$ cat src/rtl/imem_fetch_unit.sv
// Instruction fetch front end: owns the fetch PC, reads Imem combinationally and
// buffers {pc, instruction} pairs in a prefetch FIFO with a valid/ready output.
module imem_fetch_unit #(
   parameter logic [31:0] RESET_PC = 32'h0000_0000,
   parameter int          DEPTH    = 4
) (
   input  logic                       i_clk,
   input  logic                       i_rst_n,
   input  logic                       i_fetch_en,
   output logic [31:0]                o_imem_addr,
   input  logic [31:0]                i_imem_rd,
   input  logic                       i_redirect_valid,
   input  logic [31:0]                i_redirect_pc,
   output logic                       o_instr_valid,
   input  logic                       i_instr_ready,
   output logic [31:0]                o_instr,
   output logic [31:0]                o_instr_pc,
   output logic [$clog2(DEPTH):0]     o_count
);

   localparam int PW = $clog2(DEPTH);
   localparam int CW = PW + 1;
   localparam logic [31:0] NOP = 32'h0000_0013;

   logic [31:0]   r_fetch_pc;
   logic [PW-1:0] r_wr_ptr;
   logic [PW-1:0] r_rd_ptr;
   logic [CW-1:0] r_count;
   logic [31:0]   r_mem_pc    [DEPTH];
   logic [31:0]   r_mem_instr [DEPTH];

   logic w_not_empty;
   logic w_pop;
   logic w_push;

   assign w_not_empty = (r_count != {CW{1'b0}});
   assign w_pop       = w_not_empty & i_instr_ready;
   // A full buffer still accepts a word when the head leaves on the same edge.
   assign w_push      = i_fetch_en & ((r_count < CW'(DEPTH)) | w_pop);

   // Fetch PC, FIFO storage, pointers and occupancy.
   always_ff @(posedge i_clk or negedge i_rst_n) begin
      if (!i_rst_n) begin
         r_fetch_pc <= RESET_PC;
         r_wr_ptr   <= {PW{1'b0}};
         r_rd_ptr   <= {PW{1'b0}};
         r_count    <= {CW{1'b0}};
         for (int i = 0; i < DEPTH; i++) begin
            r_mem_pc[i]    <= 32'h0000_0000;
            r_mem_instr[i] <= 32'h0000_0000;
         end
      end else if (i_redirect_valid) begin
         r_fetch_pc <= {i_redirect_pc[31:2], 2'b00};
         r_wr_ptr   <= {PW{1'b0}};
         r_rd_ptr   <= {PW{1'b0}};
         r_count    <= {CW{1'b0}};
      end else begin
         if (w_push) begin
            r_mem_pc[r_wr_ptr]    <= r_fetch_pc;
            r_mem_instr[r_wr_ptr] <= i_imem_rd;
            r_wr_ptr              <= r_wr_ptr + PW'(1);
            r_fetch_pc            <= r_fetch_pc + 32'd4;
         end
         if (w_pop) begin
            r_rd_ptr <= r_rd_ptr + PW'(1);
         end
         case ({w_push, w_pop})
            2'b10:   r_count <= r_count + CW'(1);
            2'b01:   r_count <= r_count - CW'(1);
            default: r_count <= r_count;
         endcase
      end
   end

   // Head presentation, driven only from stored state.
   always_comb begin
      o_instr    = NOP;
      o_instr_pc = 32'h0000_0000;
      if (w_not_empty) begin
         o_instr    = r_mem_instr[r_rd_ptr];
         o_instr_pc = r_mem_pc[r_rd_ptr];
      end else begin
         o_instr    = NOP;
         o_instr_pc = 32'h0000_0000;
      end
   end

   assign o_imem_addr   = r_fetch_pc;
   assign o_instr_valid = w_not_empty;
   assign o_count       = r_count;

endmodule
$ cat config.mk
export PLATFORM = asap7
export DESIGN_NAME = imem_fetch_unit
export DESIGN_NICKNAME = d
export VERILOG_FILES = /design/src/rtl/imem_fetch_unit.sv
export SDC_FILE = /design/constraint.sdc
export NUM_CORES = 1
export LEC_CHECK = 0
export BUFFER_PORTS_ARGS = -buffer_cell BUFx2_ASAP7_75t_R
export CORE_ASPECT_RATIO = 1.2
export CORE_MARGIN = 2.5
export CORE_UTILIZATION = 45
export CORNER = TC
export DETAILED_ROUTE_END_ITERATION = 6
export HOLD_SLACK_MARGIN = 2.0
export PLACE_DENSITY = 0.71
export SLEW_MARGIN = 25
export SYNTH_ARGS = -nofsm -noshare
export SYNTH_HDL_FRONTEND = slang
export SYNTH_SLANG_ARGS = --single-unit
$ cat constraint.sdc
# times in ps, capacitances in fF
create_clock -name i_clk -period 766 [get_ports i_clk]
set_input_delay 114.9 -clock i_clk [delete_from_list [all_inputs] [get_ports i_clk]]
set_output_delay 114.9 -clock i_clk [all_outputs]
set_load 2 [all_outputs]
* After elaboration in Yosys (flattened, before gate mapping)
Index checks and enable logic that the tools add are counted.
** Word-level totals
- Register bits after elaboration :: 295
- Bits in latches :: 0
- Bits in writable memories :: 0
- Bits in read-only memories :: 0
- Input bits :: 69
- Output and inout port bits :: 100
- Word-level logic and storage cells :: 55
- Memories :: 0
** Operators by class
- Add/sub/neg operators :: 5
- Multipliers :: 0
- Div/mod/pow operators :: 0
- $lt $le $gt $ge :: 4
- Eq/ne operators :: 2
- Shifts and indexed selects :: 0
- Muxes and demuxes :: 20
- Bitwise operators :: 6
- Reduce and logical (&&, ||, !) cells :: 6
** Operators with widths (number)
- $mux 32 :: 9
- $bwmux 128 :: 2
- $bmux 32 s2 :: 2
- $demux 32 s2 :: 1
- $add 32x3->32 const B :: 1
- $mux 2 :: 4
- $ge 3x3->1 const B :: 2
- $not 2->3 :: 2
- $pmux 3 s2 :: 1
- $reduce_bool 3->1 :: 2
- $add 2x1->2 const B :: 2
- $reduce_bool 2->1 :: 2
- $add 3x1->3 const B :: 1
- $lt 3x1->1 const B :: 1
- $lt 3x3->1 const B :: 1
- $mux 3 :: 1
- $sub 3x1->3 const B :: 1
- $and 1x1->1 :: 2
- $eq 2x1->1 const B :: 1
- $eq 2x2->1 const B :: 1
- $reduce_and 2->1 :: 1
- $logic_and 1x1->1 :: 1
- $not 1->1 :: 1
- $or 1x1->1 :: 1

* Logic depth before layout (Yosys ltp)
Gate-level depths: netlist (run 1).
- Word-level depth :: 7
- Depth in mapped cells :: 8
- Mapped depth without buffers :: 4

* Worst setup path after synthesis (run 1)
No wires, ideal clock.
- Kind :: flip-flop to output port
- From :: reg r_rd_ptr[0]
- To :: out o_instr[10]
- Arrival :: 221.7 ps
- Required time :: 651.1 ps
- Slack :: 429.4 ps
- Stages on the path, launching flop included :: 7
- Path buffers :: 3
- Path through :: DFFASRHQNx1 -> BUFx2 -> BUFx2 -> BUFx2 -> NAND2x1 -> OA211x2 -> OA21x2
** Between the ends
- Word-level cells in the longest chain between the ends :: 5
** RTL lines
- start: declaration :: RTL line 27 : logic [PW-1:0] r_rd_ptr;
- start signal: assignment :: RTL line 46 : r_rd_ptr <= {PW{1'b0}};
- start signal: assignment :: RTL line 55 : r_rd_ptr <= {PW{1'b0}};
- start signal: assignment :: RTL line 65 : r_rd_ptr <= r_rd_ptr + PW'(1);
- $not 2->3 (not written as such) :: RTL line 80 : o_instr = r_mem_instr[r_rd_ptr];
- $bmux 32 s2 :: RTL line 80
- $mux 32 (not written as such) (2 in a row) :: RTL line 80
- $mux 32 :: RTL line 79 : if (w_not_empty) begin
- end: declaration :: RTL line 16 : output logic [31:0] o_instr,
No other way between the ends. The select of a mux whose other input is x is not followed.

* Worst setup path after layout (run 1)
- From :: reg r_count[2] (netlist: o_count[2])
- To :: out o_instr_pc[5]
** Between the ends
- Word-level cells in the longest chain between the ends :: 2
** RTL lines
- start: declaration :: RTL line 28 : logic [CW-1:0] r_count;
- start signal: assignment :: RTL line 47 : r_count <= {CW{1'b0}};
- start signal: assignment :: RTL line 56 : r_count <= {CW{1'b0}};
- start signal: assignment :: RTL line 68 : 2'b10: r_count <= r_count + CW'(1);
- $reduce_bool 3->1 :: RTL line 36 : assign w_not_empty = (r_count != {CW{1'b0}});
- $mux 32 :: RTL line 79
- end: declaration :: RTL line 17 : output logic [31:0] o_instr_pc,
No other way between the ends.

==> out/results.ini, run 1 <==
[critical_path]
reg2reg_depth = 4
critical_path_class = reg2out
required_ps = 651
crit_family = buffers and inverters
cp-end-kind = output port
cp_slowest_stage_delay_ps = 98
startpoint_type = flip-flop
rrSetupSlack_ps = 285
crit_arrival_ps = 441
path_buf_inv = 3
regToRegStartpoint = o_count[2]$_DFFE_PN0P_
r2r_end = r_mem_pc[118]$_DFFE_PN0P_
cp_max_fo = 43
worst_path_max_delay_cell = INVx2
crit_chain = AND3x1 -> INVx2 -> BUFx3 -> OA21x2 -> BUFx2

[clock_tree]
cts_setup_buffers = 0
clk_path_buf_depth = 3
clkTransAtPathRegs_ps = 18
cts_tree = built
clock-sinks = 285
clk_latency_ps = 85
hold_buffers = 0
post_cts_resize_count = 0
cts_buffers = 17
cts_htree_levels = 1
clock-root-buffer = BUFx8

[hold_path]
min_path_type = in2async

[global_routing]
grt_start_max_net_pins = 136
grt_pass1_vias = 13800
grt_usage_pct = 8.06
grt_pass1_wl_um = 7810
grt-ovfl-total = 0

[die]
fp.dieArea_um2 = 744
pin_count = 169
start_util_pct = 45.9
die_w_um = 25.3
fp-row-count = 89
fp.dieH_um = 29.4
design.core.area_um2 = 487

[sta]
setup_ws_ps = 210
rsz0062_at_grt = false
period_share_pct = 72.5
worst_slew_pin_slew_ps = 252
setup_tns_ps = 0
final.min_clock_period_ps = 556
hold_viol = 0
fin_skew_ps = 7.20
fmax_ghz = 1.80
slew_headroom_pct = 21.1
maxSlewViolCount = 0
setup_viol = 0

[final_layout]
nFillCells = 2511
drive_gt1_share_pct = 33.1
area_delta_synth_final_pct = 13.6
design_area_um2 = 254
multi_input_area_um2 = 97.1
n_antenna_cell = 0
fin_nets = 2006
seq_area_um2 = 108
fin_util_pct = 52.1

[placed_design]
io_buffers = 162
dp.final_hpwl_um = 3280
gp_congestion = 0.556
place_area_um2 = 244
pre_cts_ws_ps = 234

[yosys]
synth-seq-area-share_pct = 48.4
yosys-top-cells-area = DFFASRHQNx1 (48%), NAND2x1 (9.6%), OA21x2 (8.6%)
synthTopCellsByCount = DFFASRHQNx1 (285), NAND2x1 (245), OA21x2 (189)
synth_cells = 1583
synth.avg_cell_area_um2 = 0.141
ys.flop_type = DFFASRHQNx1
ys_types = 29
yosys_register_bits = 285
yosys_warnings = 1
post-synth-top-count-cell = DFFASRHQNx1
synthArstFlopShare_pct = 100
synth_area_leader_cell = DFFASRHQNx1
netlist_area_um2 = 223
yosys.area.top_type_share_pct = 48.4

[detailed_routing]
drt-m2-wl_um = 1780
drt_iter0_drc = 406
ant_nets = 0
routed-via-count = 15400
drt-total-wl_um = 5160
wl_per_cell_um = 2.43
firstDrtPassIters = 4
route.m4.wl_um = 664
drc = 0
routed_via_density = 7.25
wl_m3_um = 2580

[power]
peakVddDrop_uv = 2330
p_leak_nw = 178
power_density_mw_per_mm2 = 5500

[flow_run]
maxCapViolCount = 0

[outcome]
run_status = finished, final reports clean

-- state kept, by name, indices dropped and copies added, names as in the netlist --
signal	count
r_mem_pc	120
o_count	3
r_mem_instr	128
r_rd_ptr	2
r_wr_ptr	2
o_imem_addr	30
-- routing by layer --
layer  GRT usage, %  part of all wire, %
M4             3.05                   13
M5             1.42                  2.5
M6                0                    0
M2             17.9                   35
M7                0                    0
M3             16.8                   50
-- worst max path at each step --
stage | from | to | depth (start not counted)
2_1_floorplan | r_rd_ptr[0]$_DFFE_PN0P_ | o_instr[10] | 6
3_3_place_gp | i_redirect_valid | r_mem_instr[38]$_DFFE_PN0P_ | 7
3_5_place_dp | i_redirect_valid | r_mem_instr[35]$_DFFE_PN0P_ | 7
4_1_cts | o_count[2]$_DFFE_PN0P_ | o_instr_pc[2] | 5
5_1_grt | o_count[2]$_DFFE_PN0P_ | o_instr_pc[8] | 5
6_report | o_count[2]$_DFFE_PN0P_ | o_instr_pc[5] | 5
-- logic make-up (layout without fill, tap and decap cells) --
| family | after synthesis | after routing | share of synthesized area [%] |
|---|---|---|---|
| buffers and inverters | 305 | 381 | 8.04 |
| XOR/XNOR | 10 | 10 | 0.719 |
| other | 2 | 289 | 0.0392 |
| AND/OR/NAND/NOR | 479 | 479 | 19.2 |
| flip-flops | 285 | 285 | 48.4 |
| AO/OA/AOI/OAI | 502 | 502 | 23.6 |
-- cell usage in the layout (no fill, tap or decap), types with 8 or more instances in the layout --
cell type and n:
BUFx3 10, NAND2x1 245, OR4x1 31, OA211x2 128, AO21x1 145, BUFx2 166, INVx1 165, OA21x2 189
OR2x2 11, TIEHIx1 285, DFFASRHQNx1 285, AO22x1 8, AND4x1 8, XNOR2x2 10, BUFx16f 16, NOR2x1 64
OR3x1 19, AND2x2 84, OAI21x1 20
-- power by group --
| part | internal (W) | switching (W) |
|---|---|---|
| sequential | 0.000567 | 0.0000873 |
| combinational | 0.000228 | 0.000191 |
| clock | 0.000169 | 0.000152 |
-- stage by stage --
step,std cells,hold slack (ps),power [W]
floorplan,1870,67.7,0.00101
global placement,2088,69.2,0.00107
detailed placement,2088,69.3,0.00108
CTS,2116,33.2,0.00139
global route,2124,25.7,0.00144
finish,2124,30.2,0.00139
-- cell type report --
class	count	area share, %
inverters	167	2.89
clock buffers	26	2.44
tie cells	289	4.99
well taps	178	2.05
clock inverters	2	0.161
repair buffers	186	6.56
multi-input cells	991	38.3
flip-flops and latches	285	42.6
No activity file was read; power rests on OpenSTA's default activity.
==> run 2: changes to the inputs <==
Clock period 766 ps to 550 ps, I/O delays scaled along.
==> run 2 against run 1 <==
Effect of this change:
- die area did not move
- final cell count rose by 0.28%
- power rose by 41%
- critical path depth did not move
- largest cell class unchanged
==> out/results.ini, run 2 (same netlist as run 1, synthesis figures left out) <==
[detailed_routing]
drt-total-wl_um = 5210  ; was 5160 µm
drt_iter0_drc = 384  ; was 406
routed_via_density = 7.33  ; was 7.25
highest_layer = M5  ; unchanged
ant_nets = 0  ; unchanged
routed-via-count = 15600  ; was 15400
wl_per_cell_um = 2.45  ; was 2.43 µm
drt-m2-wl_um = 1830  ; was 1780 µm
drc = 0  ; unchanged
firstDrtPassIters = 4  ; unchanged
wl_m3_um = 2570  ; was 2580 µm
route.m4.wl_um = 681  ; was 664 µm

[clock_tree]
cts_htree_levels = 1  ; unchanged
clock-root-buffer = BUFx8  ; unchanged
cts_tree = built  ; unchanged
clock-sinks = 285  ; unchanged
clk_path_buf_depth = 3  ; unchanged
cts_buffers = 17  ; unchanged
clk_latency_ps = 90  ; was 85 ps
post_cts_resize_count = 0  ; unchanged
clkTransAtPathRegs_ps = 16  ; was 18 ps

[final_layout]
design_area_um2 = 254  ; about the same
final_cell_count_no_fill = 2130  ; was 2124
drive_gt1_share_pct = 33.3  ; was 33.1%
mostFrequentLayoutCells = DFFASRHQNx1 (285), TIEHIx1 (285), NAND2x1 (245)  ; unchanged
n_antenna_cell = 0  ; unchanged
largest_reg_flops = 128  ; unchanged
fin_nets = 2010  ; was 2006
area_delta_synth_final_pct = 13.7  ; was 13.6%
regMostFlops = r_mem_instr  ; unchanged
nFillCells = 2563  ; was 2511

[critical_path]
reg2reg_depth = 5  ; was 4
crit_arrival_ps = 418  ; was 441 ps
startpoint_type = flip-flop  ; unchanged
cp_max_fo = 38  ; was 43
critical_path_class = reg2out  ; unchanged
required_ps = 468  ; was 651 ps
cp-end-kind = output port  ; unchanged

[die]
die_w_um = 25.3  ; unchanged
pin_count = 169  ; unchanged
start_util_pct = 45.9  ; unchanged
design.core.area_um2 = 487  ; unchanged
fp-row-count = 89  ; unchanged
fp.dieH_um = 29.4  ; unchanged
fp.dieArea_um2 = 744  ; unchanged

[global_routing]
grt_pass1_wl_um = 7940  ; was 7810 µm
grt-ovfl-total = 0  ; unchanged
grt_pass1_vias = 13900  ; was 13800
grt_usage_pct = 8.14  ; was 8.06%
grt_start_max_net_pins = 129  ; was 136

[placed_design]
placedCellCount = 2093  ; was 2088
dp.final_hpwl_um = 3320  ; was 3280 µm
gp_congestion = 0.550  ; was 0.556
io_buffers = 162  ; unchanged
place_area_um2 = 245  ; was 244 µm²

[outcome]
run_status = finished, final reports clean  ; unchanged

[power]
total_power_w = 0.00196  ; was 0.00139 W
power_density_mw_per_mm2 = 7730  ; was 5500 mW/mm²
p_leak_nw = 178  ; about the same
peakVddDrop_uv = 3050  ; was 2330 µV

[sta]
fin_skew_ps = 9.48  ; was 7.20 ps
final.min_clock_period_ps = 500
hold_viol = 0  ; unchanged
holdWs_ps = 11.2  ; was 30.2 ps
rsz0062_at_grt = false  ; unchanged
maxSlewViolCount = 0  ; unchanged
fmax_ghz = 2.00
setup_viol = 0  ; unchanged
period_share_pct = 91.0
slew_headroom_pct = 24.0  ; was 21.1%
worst_slew_pin_slew_ps = 243  ; was 252 ps
setup_tns_ps = 0  ; unchanged

[flow_run]
maxCapViolCount = 0  ; unchanged

[hold_path]
whs_path_depth = 3
min_path_type = in2reg  ; was in2async

run 2: where the power goes:
| part | switching (W) | total [W] | internal [W] |
|---|---|---|---|
| sequential | 0.000121 | 0.000911 | 0.000790 |
| clock | 0.000224 | 0.000467 | 0.000243 |
| combinational | 0.000268 | 0.000584 | 0.000316 |
run 2: area by class of cell:
class	count	area, µm²	share of cell area [%]
clock buffer	25	6.27	2.47
clock inverter	5	0.773	0.305
inverter	167	7.33	2.89
multi-input combinational	991	97.1	38.3
sequential	285	108	42.6
tap	178	5.19	2.05
tie	289	12.6	4.98
timing repair buffer	190	16.4	6.48
run 2: metrics by stage:
stage / utilization (%) / setup slack, ps
after floorplan: - / 246
after global placement: 50.3 / 151
after detailed placement: 50.3 / 149
after CTS: 51.8 / 53.1
after global routing: 52.1 / 29.9
final: 52.1 / 49.7
run 2: path summary, 6_finish.rpt:
path | from | endpoint | slack, ps
min in group asynchronous | i_rst_n | r_mem_instr[14]$_DFFE_PN0P_ | 19
worst max-delay path | o_count[2]$_DFFE_PN0P_ | o_instr_pc[22] | 50
worst min-delay path | i_redirect_pc[27] | o_imem_addr[27]$_DFFE_PN0P_ | 11
max in group asynchronous | i_rst_n | r_mem_instr[80]$_DFFE_PN0P_ | 331
worst min register to register | r_mem_instr[78]$_DFFE_PN0P_ | r_mem_instr[78]$_DFFE_PN0P_ | 69
worst max register to register | o_count[2]$_DFFE_PN0P_ | r_mem_instr[70]$_DFFE_PN0P_ | 203
run 2: timing repair:
action,4_1_cts,5_1_grt
hold buffers,1,1
setup buffers,0,0
setup endpoints to repair,0,0
endpoints found under the hold margin,8,2
run 2: critical path: stages, from the launching register on:
cell	delay, ps
DFFASRHQNx1	85
AND3x1	59
INVx2	57
BUFx10	52
OA21x2	34
BUFx2	22
run 2: per-layer routing:
metal | vias to the layer above | track usage [%]
M7 | - | 0
M6 | 0 | 0
M5 | 0 | 1.30
M4 | 114 | 3.10
M3 | 991 | 16.8
M2 | 8859 | 18.3
M1 | 5656 | -
==> run 3: changes to the inputs <==
Settings changed: CORE_UTILIZATION 45 to 60, PLACE_DENSITY 0.71 to 0.88.
==> run 3 against run 2 <==
Effect of this change:
- sequential share of layout area down 0.40 points
- routed wire length down 4.3%
- worst setup slack worse by 20 ps
- critical endpoint is now o_instr_pc[8]
- largest power group unchanged
- highest routed layer unchanged
==> out/results.ini, run 3 (same netlist as run 1, synthesis figures left out) <==
[outcome]
run_status = finished, final reports clean  ; unchanged

[die]
fp.dieArea_um2 = 591  ; was 744 µm²
fp.dieH_um = 26.1  ; was 29.4 µm
pin_count = 169  ; unchanged
fp-row-count = 77  ; was 89
start_util_pct = 61.2  ; was 45.9%
die_w_um = 22.6  ; was 25.3 µm
design.core.area_um2 = 365  ; was 487 µm²

[critical_path]
startpoint_type = flip-flop  ; unchanged
crit_family = buffers and inverters  ; unchanged
critical_path_class = reg2out  ; unchanged
cp_slowest_stage_delay_ps = 73  ; was 85 ps
cp-end-kind = output port  ; unchanged
crit_arrival_ps = 438  ; was 418 ps
crit_chain = BUFx10 -> BUFx24 -> NAND2x1 -> OA211x2 -> OA21x2 -> BUFx2  ; was AND3x1 -> INVx2 -> BUFx10 -> OA21x2 -> BUFx2
regToRegStartpoint = o_count[2]$_DFFE_PN0P_  ; unchanged
path_buf_inv = 3  ; unchanged
rrSetupSlack_ps = 188  ; was 203 ps
required_ps = 468  ; about the same
reg2reg_depth = 4  ; was 5
worst_path_max_delay_cell = DFFASRHQNx1  ; unchanged
cp_max_fo = 84  ; was 38
r2r_end = r_mem_pc[48]$_DFFE_PN0P_  ; was r_mem_instr[70]$_DFFE_PN0P_

[global_routing]
grt_pass1_vias = 14300  ; was 13900
grt_usage_pct = 9.95  ; was 8.14%
grt_start_max_net_pins = 137  ; was 129
grt-ovfl-total = 0  ; unchanged
grt_pass1_wl_um = 7680  ; was 7940 µm

[power]
power_density_mw_per_mm2 = 7920  ; was 7730 mW/mm²
p_leak_nw = 182  ; was 178 nW
peakVddDrop_uv = 2210  ; was 3050 µV

[clock_tree]
cts_htree_levels = 2  ; was 1
hold_buffers = 2  ; was 1
clkTransAtPathRegs_ps = 16  ; about the same
clock-root-buffer = BUFx4  ; was BUFx8
post_cts_resize_count = 0  ; unchanged
cts_setup_buffers = 0  ; unchanged
cts_tree = built  ; unchanged
clk_path_buf_depth = 3  ; unchanged
clock-sinks = 285  ; unchanged
clk_latency_ps = 95  ; was 90 ps
cts_buffers = 35  ; was 17

[detailed_routing]
wl_per_cell_um = 2.32  ; was 2.45 µm
drt_iter0_drc = 452  ; was 384
highest_layer = M5  ; unchanged
routed-via-count = 15800  ; was 15600
drt-m2-wl_um = 1530  ; was 1830 µm
firstDrtPassIters = 4  ; unchanged
drc = 0  ; unchanged
route.m4.wl_um = 751  ; was 681 µm
drt-total-wl_um = 4990  ; was 5210 µm
routed_via_density = 7.37  ; was 7.33
wl_m3_um = 2540  ; was 2570 µm
ant_nets = 0  ; unchanged

[hold_path]
whs_path_depth = 2  ; was 3
holdPathEnd = o_imem_addr[3]$_DFFE_PN0P_  ; was o_imem_addr[27]$_DFFE_PN0P_
hold_start = i_redirect_pc[3]  ; was i_redirect_pc[27]
min_path_type = in2reg  ; unchanged

[sta]
fmax_ghz = 1.92  ; was 2.00 GHz
setup_ws_ps = 29.5  ; was 49.7 ps
final.min_clock_period_ps = 521  ; was 500 ps
setup_viol = 0  ; unchanged
setup_tns_ps = 0  ; unchanged
slew_headroom_pct = 31.6  ; was 24.0%
maxSlewViolCount = 0  ; unchanged
hold_viol = 0  ; unchanged
fin_skew_ps = 7.03  ; was 9.48 ps
rsz0062_at_grt = false  ; unchanged
holdWs_ps = 7.89  ; was 11.2 ps
period_share_pct = 94.6  ; was 91.0%
worst_slew_pin_slew_ps = 219  ; was 243 ps

[flow_run]
maxCapViolCount = 0  ; unchanged

[placed_design]
dp.final_hpwl_um = 3140  ; was 3320 µm
pre_cts_ws_ps = 147  ; was 149 ps
gp_congestion = 0.566  ; was 0.550
io_buffers = 162  ; unchanged

[final_layout]
regMostFlops = r_mem_instr  ; unchanged
fin_nets = 2038  ; was 2010
n_antenna_cell = 0  ; unchanged
largest_reg_flops = 128  ; unchanged
drive_gt1_share_pct = 34.7  ; was 33.3%
mostFrequentLayoutCells = DFFASRHQNx1 (285), TIEHIx1 (285), NAND2x1 (245)  ; unchanged
area_delta_synth_final_pct = 14.8  ; was 13.7%

-- run 3: cell types whose count changed in the layout (fill, tap and decap cells not counted), moves of 2 or more --
cell	previous run	this run
BUFx8	8	43
BUFx3	10	17
INVx4	2	0
BUFx6f	10	4
BUFx4	0	5
BUFx16f	14	2
BUFx2	165	183
-- run 3: worst max path at each step --
stage | endpoint | slack (ps) | startpoint | depth (start not counted)
2_1_floorplan | o_instr[10] | 246 | r_rd_ptr[0]$_DFFE_PN0P_ | 6
3_3_place_gp | r_mem_instr[112]$_DFFE_PN0P_ | 156 | i_redirect_valid | 6
3_5_place_dp | r_mem_instr[47]$_DFFE_PN0P_ | 147 | i_redirect_valid | 6
4_1_cts | o_instr_pc[22] | 54 | o_count[2]$_DFFE_PN0P_ | 5
5_1_grt | o_instr_pc[9] | 33 | r_rd_ptr[0]$_DFFE_PN0P_ | 6
6_report | o_instr_pc[8] | 29 | r_rd_ptr[0]$_DFFE_PN0P_ | 6
-- run 3: report_power, final --
part	switching, W	total (W)	internal, W	leakage (nW)
Sequential	0.000123	0.000914	0.000791	49.5
Combinational	0.000269	0.000586	0.000317	120
Clock	0.000217	0.000529	0.000312	12.3
-- run 3: stage by stage --
step	cells	utilization, %	power, W	cell area (µm²)
floorplan	1870	-	0.00140	236
global placement	2070	66.8	0.00148	244
detailed placement	2070	66.8	0.00150	244
CTS	2135	69.4	0.00202	253
global route	2149	70.2	0.00209	256
finish	2149	70.2	0.00203	256
-- run 3: final cells by class --
cell class | instances | area, µm²
clock inverter | 1 | 0.102
sequential | 285 | 108
timing repair buffer | 200 | 17.3
clock buffer | 62 | 9.21
tap | 154 | 4.49
inverter | 167 | 7.33
fill | 1758 | 109
multi-input combinational | 991 | 97.1
tie | 289 | 12.6
-- run 3: layer usage --
layer | GRT usage (%) | vias up
M7 | 0 | -
M6 | 0 | 0
M5 | 2.22 | 0
M4 | 3.88 | 146
M3 | 21.1 | 1245
M2 | 21.3 | 8728
M1 | - | 5727
